## src/rtl/uart_receiver.sv

```systemverilog
// UART receive path: 2-flop rxd synchronizer, oversampled start/data/stop FSM,
// and a single-entry holding register with ready, framing-error and overrun flags.
module uart_receiver #(
  parameter int DATA_BITS  = 8,
  parameter int OVERSAMPLE = 16
) (
  input  logic                 clk,
  input  logic                 rst,
  input  logic                 baud_r_enable,
  input  logic                 rxd,
  input  logic                 data_r_enable,
  output logic [DATA_BITS-1:0] data,
  output logic                 rda,
  output logic                 frame_err,
  output logic                 overrun
);

  localparam int TW = $clog2(OVERSAMPLE);
  localparam int BW = $clog2(DATA_BITS + 1);
  localparam logic [TW-1:0] HALF_M1  = TW'(OVERSAMPLE / 2 - 1);
  localparam logic [TW-1:0] FULL_M1  = TW'(OVERSAMPLE - 1);
  localparam logic [BW-1:0] LAST_BIT = BW'(DATA_BITS - 1);

  typedef enum logic [2:0] {
    S_IDLE,
    S_START,
    S_DATA,
    S_STOP,
    S_BRK
  } state_t;

  state_t                 state_reg, state_next;
  logic [TW-1:0]          tick_reg, tick_next;
  logic [BW-1:0]          bit_reg, bit_next;
  logic [DATA_BITS-1:0]   shift_reg, shift_next;
  logic                   rxd_meta, rxd_s;
  logic                   frame_done;

  // rxd is asynchronous to clk; only rxd_s may reach the FSM.
  always_ff @(posedge clk or negedge rst) begin
    if (!rst) begin
      rxd_meta <= 1'b1;
      rxd_s    <= 1'b1;
    end else begin
      rxd_meta <= rxd;
      rxd_s    <= rxd_meta;
    end
  end

  always_ff @(posedge clk or negedge rst) begin
    if (!rst) begin
      state_reg <= S_IDLE;
      tick_reg  <= '0;
      bit_reg   <= '0;
      shift_reg <= '0;
    end else begin
      state_reg <= state_next;
      tick_reg  <= tick_next;
      bit_reg   <= bit_next;
      shift_reg <= shift_next;
    end
  end

  always_comb begin
    state_next = state_reg;
    tick_next  = tick_reg;
    bit_next   = bit_reg;
    shift_next = shift_reg;
    frame_done = 1'b0;
    if (baud_r_enable) begin
      case (state_reg)
        S_IDLE: begin
          if (!rxd_s) begin
            state_next = S_START;
            tick_next  = '0;
          end
        end
        S_START: begin
          if (tick_reg == HALF_M1) begin
            tick_next = '0;
            if (!rxd_s) begin
              state_next = S_DATA;
              bit_next   = '0;
            end else begin
              state_next = S_IDLE;
            end
          end else begin
            tick_next = tick_reg + TW'(1);
          end
        end
        S_DATA: begin
          // Sampling one full bit period after the start-bit centre lands on each bit centre.
          if (tick_reg == FULL_M1) begin
            tick_next  = '0;
            shift_next = {rxd_s, shift_reg[DATA_BITS-1:1]};
            bit_next   = bit_reg + BW'(1);
            if (bit_reg == LAST_BIT) state_next = S_STOP;
          end else begin
            tick_next = tick_reg + TW'(1);
          end
        end
        S_STOP: begin
          if (tick_reg == FULL_M1) begin
            tick_next  = '0;
            frame_done = 1'b1;
            state_next = rxd_s ? S_IDLE : S_BRK;
          end else begin
            tick_next = tick_reg + TW'(1);
          end
        end
        S_BRK: begin
          if (rxd_s) state_next = S_IDLE;
        end
        default: state_next = S_IDLE;
      endcase
    end
  end

  // A read in the completion cycle frees the holding register for the new byte.
  always_ff @(posedge clk or negedge rst) begin
    if (!rst) begin
      data      <= '0;
      rda       <= 1'b0;
      frame_err <= 1'b0;
      overrun   <= 1'b0;
    end else if (frame_done) begin
      if (!rda || data_r_enable) begin
        data      <= shift_reg;
        rda       <= 1'b1;
        frame_err <= ~rxd_s;
        overrun   <= 1'b0;
      end else begin
        overrun <= 1'b1;
      end
    end else if (data_r_enable && rda) begin
      rda       <= 1'b0;
      frame_err <= 1'b0;
      overrun   <= 1'b0;
    end
  end

endmodule

```

## config.mk

```make
export PLATFORM = asap7
export DESIGN_NAME = uart_receiver
export DESIGN_NICKNAME = d
export VERILOG_FILES = /design/src/rtl/uart_receiver.sv
export SDC_FILE = /design/constraint.sdc
export NUM_CORES = 1
export LEC_CHECK = 0
export ABC_AREA = 1
export BUFFER_PORTS_ARGS = -buffer_cell BUFx2_ASAP7_75t_R
export CAP_MARGIN = 30
export CORE_UTILIZATION = 30
export CORNER = BC
export CTS_CLUSTER_DIAMETER = 50
export DETAILED_ROUTE_END_ITERATION = 12
export PLACE_DENSITY = 0.45
export SLEW_MARGIN = 5
export SYNTH_ARGS = -nofsm -noshare
export SYNTH_HDL_FRONTEND = slang
export SYNTH_SLANG_ARGS = --single-unit
```

## constraint.sdc

```tcl
# times in ps, capacitances in fF
create_clock -name clk -period 175 [get_ports clk]
set_input_delay 35 -clock clk [delete_from_list [all_inputs] [get_ports clk]]
set_output_delay 35 -clock clk [all_outputs]
set_load 10 [all_outputs]
```

==> results of run 1 <==
## power breakdown
group          total, mW  internal, mW  switching (mW)
combinational      0.907         0.373           0.534
sequential         0.430         0.364          0.0659
clock              0.188        0.0873           0.100
total               1.53         0.825           0.700
## cells in the final DEF (no fill, tap or decap)
cell,count
BUFx6f,7
NAND2x2,9
DFFASRHQNx1,32
OAI22x1,1
NAND2x1,27
TIEHIx1,32
BUFx3,34
AO21x1,6
INVx1,30
NOR3x1,2
OR2x2,1
XOR2x2,1
OA21x2,6
OA211x2,1
NOR2x1,13
OAI21x1,16
NAND3x1,3
OR4x1,1
NAND3x2,1
NOR2x2,5
INVx4,1
INVx2,3
BUFx2,22
AND3x1,4
INVx3,1
AND2x4,1
AOI22x1,1
AOI21x1,10
AND2x2,4
BUFx12,1
## routing by layer
layer | GRT usage [%] | wire, microns | vias to the layer above
M7 | 0 | 0 | -
M6 | 0 | 0 | 0
M5 | 1.49 | 13 | 0
M4 | 1.79 | 21 | 13
M3 | 9.14 | 205 | 43
M2 | 10.9 | 193 | 946
M1 | - | - | 717
## final cells by class
type / instances / area [sq um] / share of cell area [%]
Clock buffer: 7 / 0.671 / 1.89
Tap cell: 68 / 1.98 / 5.60
Timing Repair Buffer: 57 / 5.16 / 14.6
Clock inverter: 1 / 0.0729 / 0.206
Sequential cell: 32 / 12.1 / 34.3
Inverter: 34 / 1.57 / 4.45
Multi-Input combinational cell: 113 / 12.4 / 35.0
Tie cell: 32 / 1.40 / 3.95
## path summary, 6_finish.rpt
kind                              from  depth (start not counted)            to  slack, ps
max in group asynchronous          rst                          2       data[3]        117
min in group asynchronous          rst                          1   tick_reg[0]          6
max reg2reg                tick_reg[0]                          8  shift_reg[6]         -3
min                                rxd                          2      rxd_meta          5
max                        tick_reg[0]                          8  shift_reg[6]         -3
min reg2reg                   rxd_meta                          1         rxd_s         31
## cells by family (layout without fill, tap and decap cells)
logic type      after synthesis  after routing  share of synthesized area [%]
xor+xnor                      1              1                          0.608
simple gates                 71             71                           27.7
buf+inv                      39             99                           8.13
compound gates               41             41                           17.4
other cells                   1             32                          0.166
flops                        32             32                           46.0
## critical path, delay by kind of cell, from the launching register on
family	cells	cell delay, ps
flops	1	53
simple gates	5	59
compound gates	1	17
buf+inv	2	35
## repair_timing
action | CTS | global route
endpoints found under the setup margin | 20 | 24
gates resized for setup | 1 | 5
setup buffers | 5 | 0
hold buffers | 1 | 0
pin swaps | 2 | 8
hold endpoints to repair | 1 | 0
==> flow_summary.yaml, run 1 <==
run_status:
  outcome: "finished with violations"
  violations: "negative setup slack"
placed_design:
  placed_cells: 330
  place_area_sq_um: 33.7
  dp_hpwl_microns: 332
  pre_cts_ws_ps: -6.83
  portBuffers: 15
  place_congestion: 0.517
timing:
  fin_crit_ps: 178
  worst_slack_ps: -3.50
  setup_viol: 14
  skew_ps: 3.15
  max_freq_ghz: 5.60
  hold-worst-slack_ps: 5.03
  fin_crit_sh_pct: 102
  maxSlewHeadroom_pct: 72.5
  setup_tns_ps: -30.3
  worst_slew_pin_slew_ps: 88.1
  maxSlewViolCount: 0
  hold_viol: 0
  rsz0062_at_grt: "true"
routing:
  first_pass_iters: 2
  drt_drc_violations_left: 0
  vias: 1719
  avgRoutedWirePerCell_microns: 1.26
  viasPerCell: 5.00
  final_antenna_net_count: 0
  drtIter0Drc: 18
  drt-total-wl_microns: 434
setup_path:
  cp_data_arrival_time_ps: 205
  cp-end-kind: "flop"
  max_stage_delay_ps: 53
  critPathSlowestCell: "DFFASRHQNx1"
  crit_fanout: 8
  crit_type: "reg -> reg"
  critPathLaunchType: "flop"
  cp_cell_sequence: "NOR2x2, NAND2x2, NOR2x2, BUFx3, NAND2x1, BUFx6f, NAND2x1, OA21x2"
  critical_path_required_ps: 202
floorplanning:
  io_pins: 16
  initial_core_util_pct: 30.7
  die-area_sq_um: 129
  rows: 34
  core_area_sq_um: 85.8
  die_h_microns: 11.4
  chipWidth_microns: 11.4
yosys:
  ys_seq_elements: 32
  syn_inst: 185
  ys.flop_type: "DFFASRHQNx1"
  synth_area_leaders: "DFFASRHQNx1, NAND2x1, OAI21x1, INVx1, AOI21x1"
  yosysTopAreaCellShare_pct: 46.0
  avgSynthCellArea_sq_um: 0.142
  ys_warn_count: 1
  ys_top_cells_by_count: "DFFASRHQNx1, INVx1, NAND2x1, OAI21x1, NOR2x1"
  yosys.area.top_type: "DFFASRHQNx1"
  async_flop_share_pct: 100
  syn_area_sq_um: 26.4
  yosysUniqueCellTypes: 26
  yosysSeqAreaShare_pct: 46.0
power_and_ir_drop:
  leakage_nw: 19.8
  power_density_mw_per_mm2: 43100
  peakVddDrop_v: 0.00753
  p_total_mw: 1.53
global_route:
  grt_max_degree: 26
  grt_use_total_pct: 4.76
  grt_pass1_wl_microns: 771
  grt_overflow: 0
  first_global_vias: 1706
clock_network:
  cts.path.max_buffers: 2
  htreeDepth: 2
  cts_tree: "done"
  clock-root-buffer: "BUFx2"
  clk_latency_ps: 38
  cts_buffers: 5
  clkTransAtPathRegs_ps: 25
  numClockSinks: 32
hold_path:
  hold_path_class: "in -> reg"
run:
  drv_cap: 0
layout:
  layout.nets: 280
  area_growth_pct: 34.3
  fillCellCount: 449
  drive_gt1_share_pct: 35.5
  final_util_pct: 41.3
  n_antenna_cell: 0
  final_area_sq_um: 35.4
  fin_cells: 344
Note: power is estimated with default switching activity, not from simulation.
==> run 2, diff against run 1 <==
--- a/config.mk
+++ b/config.mk
@@ -8,11 +8,13 @@
 export ABC_AREA = 1
 export BUFFER_PORTS_ARGS = -buffer_cell BUFx2_ASAP7_75t_R
 export CAP_MARGIN = 30
+export CELL_PAD_IN_SITES_DETAIL_PLACEMENT = 2
+export CELL_PAD_IN_SITES_GLOBAL_PLACEMENT = 2
 export CORE_UTILIZATION = 30
 export CORNER = BC
 export CTS_CLUSTER_DIAMETER = 50
 export DETAILED_ROUTE_END_ITERATION = 12
-export PLACE_DENSITY = 0.45
+export PLACE_DENSITY = 0.61
 export SLEW_MARGIN = 5
 export SYNTH_ARGS = -nofsm -noshare
 export SYNTH_HDL_FRONTEND = slang
==> run 2 against run 1 <==
Net effect: the flow still finishes with violations (negative setup slack); highest routed layer unchanged; critical path depth is 1 lower; critical path type unchanged; final area up 4.2%; die area stayed put.
==> flow_summary.yaml, run 2 (synthesis gave the netlist of run 1 again) <==
setup_path:
  cp.depth: 7
  cp_data_arrival_time_ps: 207
  cp-end-kind: "flop"
  regToRegSetupSlack_ps: -6
  crit_top_cell: "NAND2x1"
  r2r_start: "state_reg[2]"
  critPathLaunchType: "flop"
  crit_fanout: 5
  cp_top_family: "simple AND/OR/NAND/NOR gates"
  max_stage_delay_ps: 46
  cp_cell_sequence: "BUFx3, NAND2x1, NOR2x1, NAND2x1, AOI21x1, AND2x4, OAI21x1"
  crit_type: "reg -> reg"
  critPathSlowestCell: "DFFASRHQNx1"
  crit_path_end: "bit_reg[1]"
  critPathLaunch: "state_reg[2]"
  r2r_cells: 7
  timing.rr.end: "bit_reg[1]"
  cp_num_buf_inv: 1
  critical_path_required_ps: 201
timing:
  maxSlewHeadroom_pct: 72.2
  fin_crit_sh_pct: 104
  setup_tns_ps: -37.0
  worst_slack_ps: -6.20
  rsz0062_at_grt: "true"
  fin_crit_ps: 181
  maxSlewViolCount: 0
  skew_ps: 3.32
  max_freq_ghz: 5.52
  worst_slew_pin_slew_ps: 88.8
  hold_viol: 0
  setup_viol: 13
routing:
  final_antenna_net_count: 0
  avgRoutedWirePerCell_microns: 1.40
  vias: 1817
  drt-total-wl_microns: 500
  first_pass_iters: 2
  drtIter0Drc: 21
  drt_drc_violations_left: 0
  viasPerCell: 5.10
placed_design:
  dp_hpwl_microns: 385
  place_congestion: 0.508
  portBuffers: 15
power_and_ir_drop:
  internal-power_uw: 848
  power_density_mw_per_mm2: 42400
  p_seq_share_pct: 27.7
  p_sw_uw: 714
  leakage_nw: 22.1
  swShare_pct: 45.7
  p_total_mw: 1.56
  combPwrFrac_pct: 60.3
  clockPowerShare_pct: 12.0
  peakVddDrop_v: 0.00689
clock_network:
  cts_buffers: 5
  cts.path.max_buffers: 2
  clkTransAtPathRegs_ps: 25
  numClockSinks: 32
  htreeDepth: 2
  clock-root-buffer: "BUFx2"
  clk_latency_ps: 38
  cts_tree: "done"
floorplanning:
  io_pins: 16
  chipWidth_microns: 11.4
  core_area_sq_um: 85.8
  die_h_microns: 11.4
  initial_core_util_pct: 30.7
  rows: 34
  die-area_sq_um: 129
layout:
  n_antenna_cell: 0
  final_common_cell: "BUFx3"
  drive_gt1_share_pct: 39.9
  area_growth_pct: 39.9
  mostFrequentLayoutCells: "BUFx3, DFFASRHQNx1, TIEHIx1"
  layout.nets: 292
  fillCellCount: 537
hold_path:
  hold_path_class: "in -> reg"
global_route:
  grt_use_total_pct: 5.44
  grt_pass1_wl_microns: 869
  grt_overflow: 0
  grt_max_degree: 27
  first_global_vias: 1839
run_status:
  outcome: "finished with violations"
  violations: "negative setup slack"
run:
  drv_cap: 0
run 2: cell types whose count changed in the layout (fill, tap and decap cells not counted), sizes merged:
cell	change
BUF	+12
run 2: worst min-delay path by stage:
stage | startpoint | depth (start not counted) | to | slack [ps]
after global routing | rxd | 2 | rxd_meta | 1
after global placement | rxd_meta | 1 | rxd_s | 32
after detailed placement | rxd_meta | 1 | rxd_s | 32
final | rxd | 2 | rxd_meta | 5
after CTS | rxd | 2 | rxd_meta | 4
after floorplan | rst | 0 | rxd_meta | 9
run 2: through the flow:
stage | cells | util (%) | setup slack, ps | hold WS (ps) | cell area [sq um]
3_5_place_dp | 330 | 39.2 | -4.14 | 32.3 | 33.7
3_3_place_gp | 330 | 39.2 | -3.93 | 32.4 | 33.7
5_1_grt | 356 | 43.0 | -11.8 | 1.36 | 36.9
2_1_floorplan | 216 | - | -27.6 | 9.21 | 27.7
6_report | 356 | 43.0 | -6.20 | 4.62 | 36.9
4_1_cts | 352 | 42.2 | -6.01 | 3.64 | 36.2
run 2: what timing repair did:
item / 4_1_cts / 5_1_grt
hold endpoints to repair: 1 / 0
gates cloned: 1 / 0
hold buffers: 1 / 0
resized for setup: 13 / 7
setup endpoints to repair: 20 / 20
setup buffers: 12 / 4
pin swaps: 9 / 6
run 2: power by group through the flow:
| stage | Sequential (mW) | Combinational (mW) | Clock (mW) |
|---|---|---|---|
| after floorplan | 0.460 | 0.615 | 0 |
| after global placement | 0.439 | 0.868 | 0 |
| after detailed placement | 0.441 | 0.872 | 0 |
| after CTS | 0.432 | 0.928 | 0.193 |
| after global routing | 0.440 | 0.989 | 0.203 |
| final | 0.432 | 0.942 | 0.188 |
run 2: area by class of cell:
cell class                      count  area (sq um)  area share (%)
Multi-Input combinational cell    113          12.7            34.4
Sequential cell                    32          12.1            32.9
Timing Repair Buffer               69          6.39            17.3
Tap cell                           68          1.98            5.38
Inverter                           34          1.56            4.23
Tie cell                           32          1.40            3.79
Clock buffer                        7         0.671            1.82
Clock inverter                      1        0.0729           0.198
run 2: worst reg2reg max path: stages (launching register included):
cell,delay (ps)
DFFASRHQNx1,46
BUFx3,18
NAND2x1,15
NOR2x1,19
NAND2x1,17
AOI21x1,21
AND2x4,25
OAI21x1,9
run 2: per-layer routing:
layer  track usage, %  routed length, microns
M5               2.05                      14
M3               10.5                     246
M7                  0                       0
M6                  0                       0
M2               12.6                     215
M4               1.60                      25
==> run 3, diff against run 2 <==
--- a/config.mk
+++ b/config.mk
@@ -14,6 +14,7 @@
 export CORNER = BC
 export CTS_CLUSTER_DIAMETER = 50
 export DETAILED_ROUTE_END_ITERATION = 12
+export GPL_TIMING_DRIVEN = 0
 export PLACE_DENSITY = 0.61
 export SLEW_MARGIN = 5
 export SYNTH_ARGS = -nofsm -noshare
==> run 3 against run 2 <==
Net effect: the run still ends with negative setup slack unresolved; sequential share of layout area increased by 1.6 points; flip-flop and latch count unchanged; die area did not move; final area fell by 4.5%; maximum frequency down 2.2%; worst setup slack got worse by 4.1 ps; non-clock buffer count down 17; count of clock-buffer cells in the layout unchanged; power is 3.7% lower; routed wire length is 4.4% lower; largest cell class unchanged; highest routed layer unchanged.
==> flow_summary.yaml, run 3 (synthesis gave the netlist of run 1 again) <==
timing:
  setup_viol: 20
  rsz0062_at_grt: "true"
  fin_crit_ps: 185
  max_freq_ghz: 5.40
  hold-worst-slack_ps: 4.91
  hold_viol: 0
  fin_crit_sh_pct: 106
  skew_ps: 3.18
  maxSlewViolCount: 0
  worst_slew_pin_slew_ps: 111
  maxSlewHeadroom_pct: 65.4
  worst_slack_ps: -10.3
setup_path:
  cp-end-kind: "flop"
  critPathSlowestCell: "DFFASRHQNx1"
  cp_cell_sequence: "NAND2x1, BUFx3, NOR2x2, NAND2x2, INVx4, NAND2x2, BUFx12f, NAND2x2, OAI21x1"
  critPathLaunchType: "flop"
  cp_data_arrival_time_ps: 210
  crit_top_cell: "NAND2x2"
  crit_type: "reg -> reg"
  crit_fanout: 7
  critical_path_required_ps: 200
  max_stage_delay_ps: 57
routing:
  top_layer_used: "M5"
  final_antenna_net_count: 0
  wl_m2_microns: 190
  drt-total-wl_microns: 478
  vias: 1687
  dr_wl_m3_microns: 249
  viasPerCell: 4.98
  first_pass_iters: 3
  drtIter0Drc: 19
  avgRoutedWirePerCell_microns: 1.41
  m4_wirelength_microns: 25
  drt_drc_violations_left: 0
floorplanning:
  chipWidth_microns: 11.4
  initial_core_util_pct: 30.7
  die-area_sq_um: 129
  rows: 34
  core_area_sq_um: 85.8
  die_h_microns: 11.4
  io_pins: 16
placed_design:
  place_congestion: 0.506
  portBuffers: 15
  dp_hpwl_microns: 329
  placed_cells: 299
power_and_ir_drop:
  peakVddDrop_v: 0.00717
  power_density_mw_per_mm2: 42700
  combPwrFrac_pct: 58.2
  leakage_nw: 20.1
  swShare_pct: 46.6
  clockPowerShare_pct: 12.5
  p_seq_share_pct: 29.3
  p_sw_uw: 702
  internal-power_uw: 802
  p_total_mw: 1.50
global_route:
  grt_overflow: 0
  grt_pass1_wl_microns: 803
  grt_use_total_pct: 5.00
  first_global_vias: 1746
  grt_max_degree: 33
clock_network:
  clk_latency_ps: 38
  numClockSinks: 32
  clkTransAtPathRegs_ps: 24
  cts_tree: "done"
  htreeDepth: 2
  cts.path.max_buffers: 2
  cts_buffers: 5
  clock-root-buffer: "BUFx2"
layout:
  drive_gt1_share_pct: 34.7
  mostFrequentLayoutCells: "DFFASRHQNx1, TIEHIx1, INVx1"
  layout.nets: 275
  area_growth_pct: 33.6
  n_antenna_cell: 0
  fin_cells: 339
  fillCellCount: 547
run:
  drv_cap: 0
run_status:
  violations: "negative setup slack"
  outcome: "finished with violations"
hold_path:
  hold_path_class: "in -> reg"
[run 3: cell types whose count changed in the layout (fill, tap and decap cells not counted)]
cell,delta
BUFx3,-19
INVx2,+1
BUFx6f,-2
BUFx12f,+1
NAND2x1,+5
NAND2x2,-5
BUFx4f,+2
BUFx2,+1
INVx1,-1
[run 3: stage by stage]
step	setup TNS [ps]	instance area [sq um]	util, %	setup slack, ps
2_1_floorplan	-241	27.7	-	-27.6
3_3_place_gp	-605	30.8	35.9	-46.6
3_5_place_dp	-621	30.8	35.9	-47.2
4_1_cts	-123	34.6	40.4	-10.2
5_1_grt	-256	35.2	41.1	-15.5
6_report	-127	35.2	41.1	-10.3
[run 3: critical path, delay by kind of cell (launching register included)]
kind	cells	cell delay, ps
and+or+nand+nor	5	62
DFF	1	57
buffers and inverters	3	42
AOI/OAI and AO/OA	1	6
[run 3: final timing paths]
path / startpoint / endpoint / slack [ps] / cells after the start
worst max register to register: state_reg[2] / data[5] / -10 / 9
worst min-delay path: rxd / rxd_meta / 5 / 2
worst max-delay path: state_reg[2] / data[5] / -10 / 9
max in group asynchronous: rst / rxd_s / 118 / 1
min in group asynchronous: rst / data[6] / 11 / 1
worst min register to register: rxd_meta / rxd_s / 32 / 1
[run 3: power by group through the flow]
stage          Sequential (mW)  Clock, mW  Combinational [mW]
4_1_cts                  0.442      0.194               0.853
2_1_floorplan            0.460          0               0.615
3_5_place_dp             0.471          0               0.700
3_3_place_gp             0.469          0               0.698
6_report                 0.441      0.188               0.875
5_1_grt                  0.448      0.200               0.918
[run 3: final cells by class]
cell class / instances / area [sq um] / share of cell area, %
clock buffers: 7 / 0.671 / 1.90
tie cells: 32 / 1.40 / 3.97
multi-input cells: 113 / 12.4 / 35.2
repair buffers: 48 / 4.40 / 12.5
well taps: 68 / 1.98 / 5.63
flip-flops and latches: 32 / 12.1 / 34.4
clock inverters: 1 / 0.0729 / 0.207
inverters: 34 / 1.57 / 4.47
plain buffers: 4 / 0.598 / 1.70
[run 3: what timing repair did]
action,4_1_cts,5_1_grt
setup endpoints to repair,25,21
gates resized for setup,5,6
pin swaps,9,6
setup buffers,28,4
hold endpoints to repair,1,0
hold buffers,1,0
[run 3: per-layer routing]
metal,GRT usage (%),vias up
M3,10.7,32
M2,10.3,933
M5,1.66,0
M1,-,708
M6,0,0
M4,1.69,14
M7,0,-
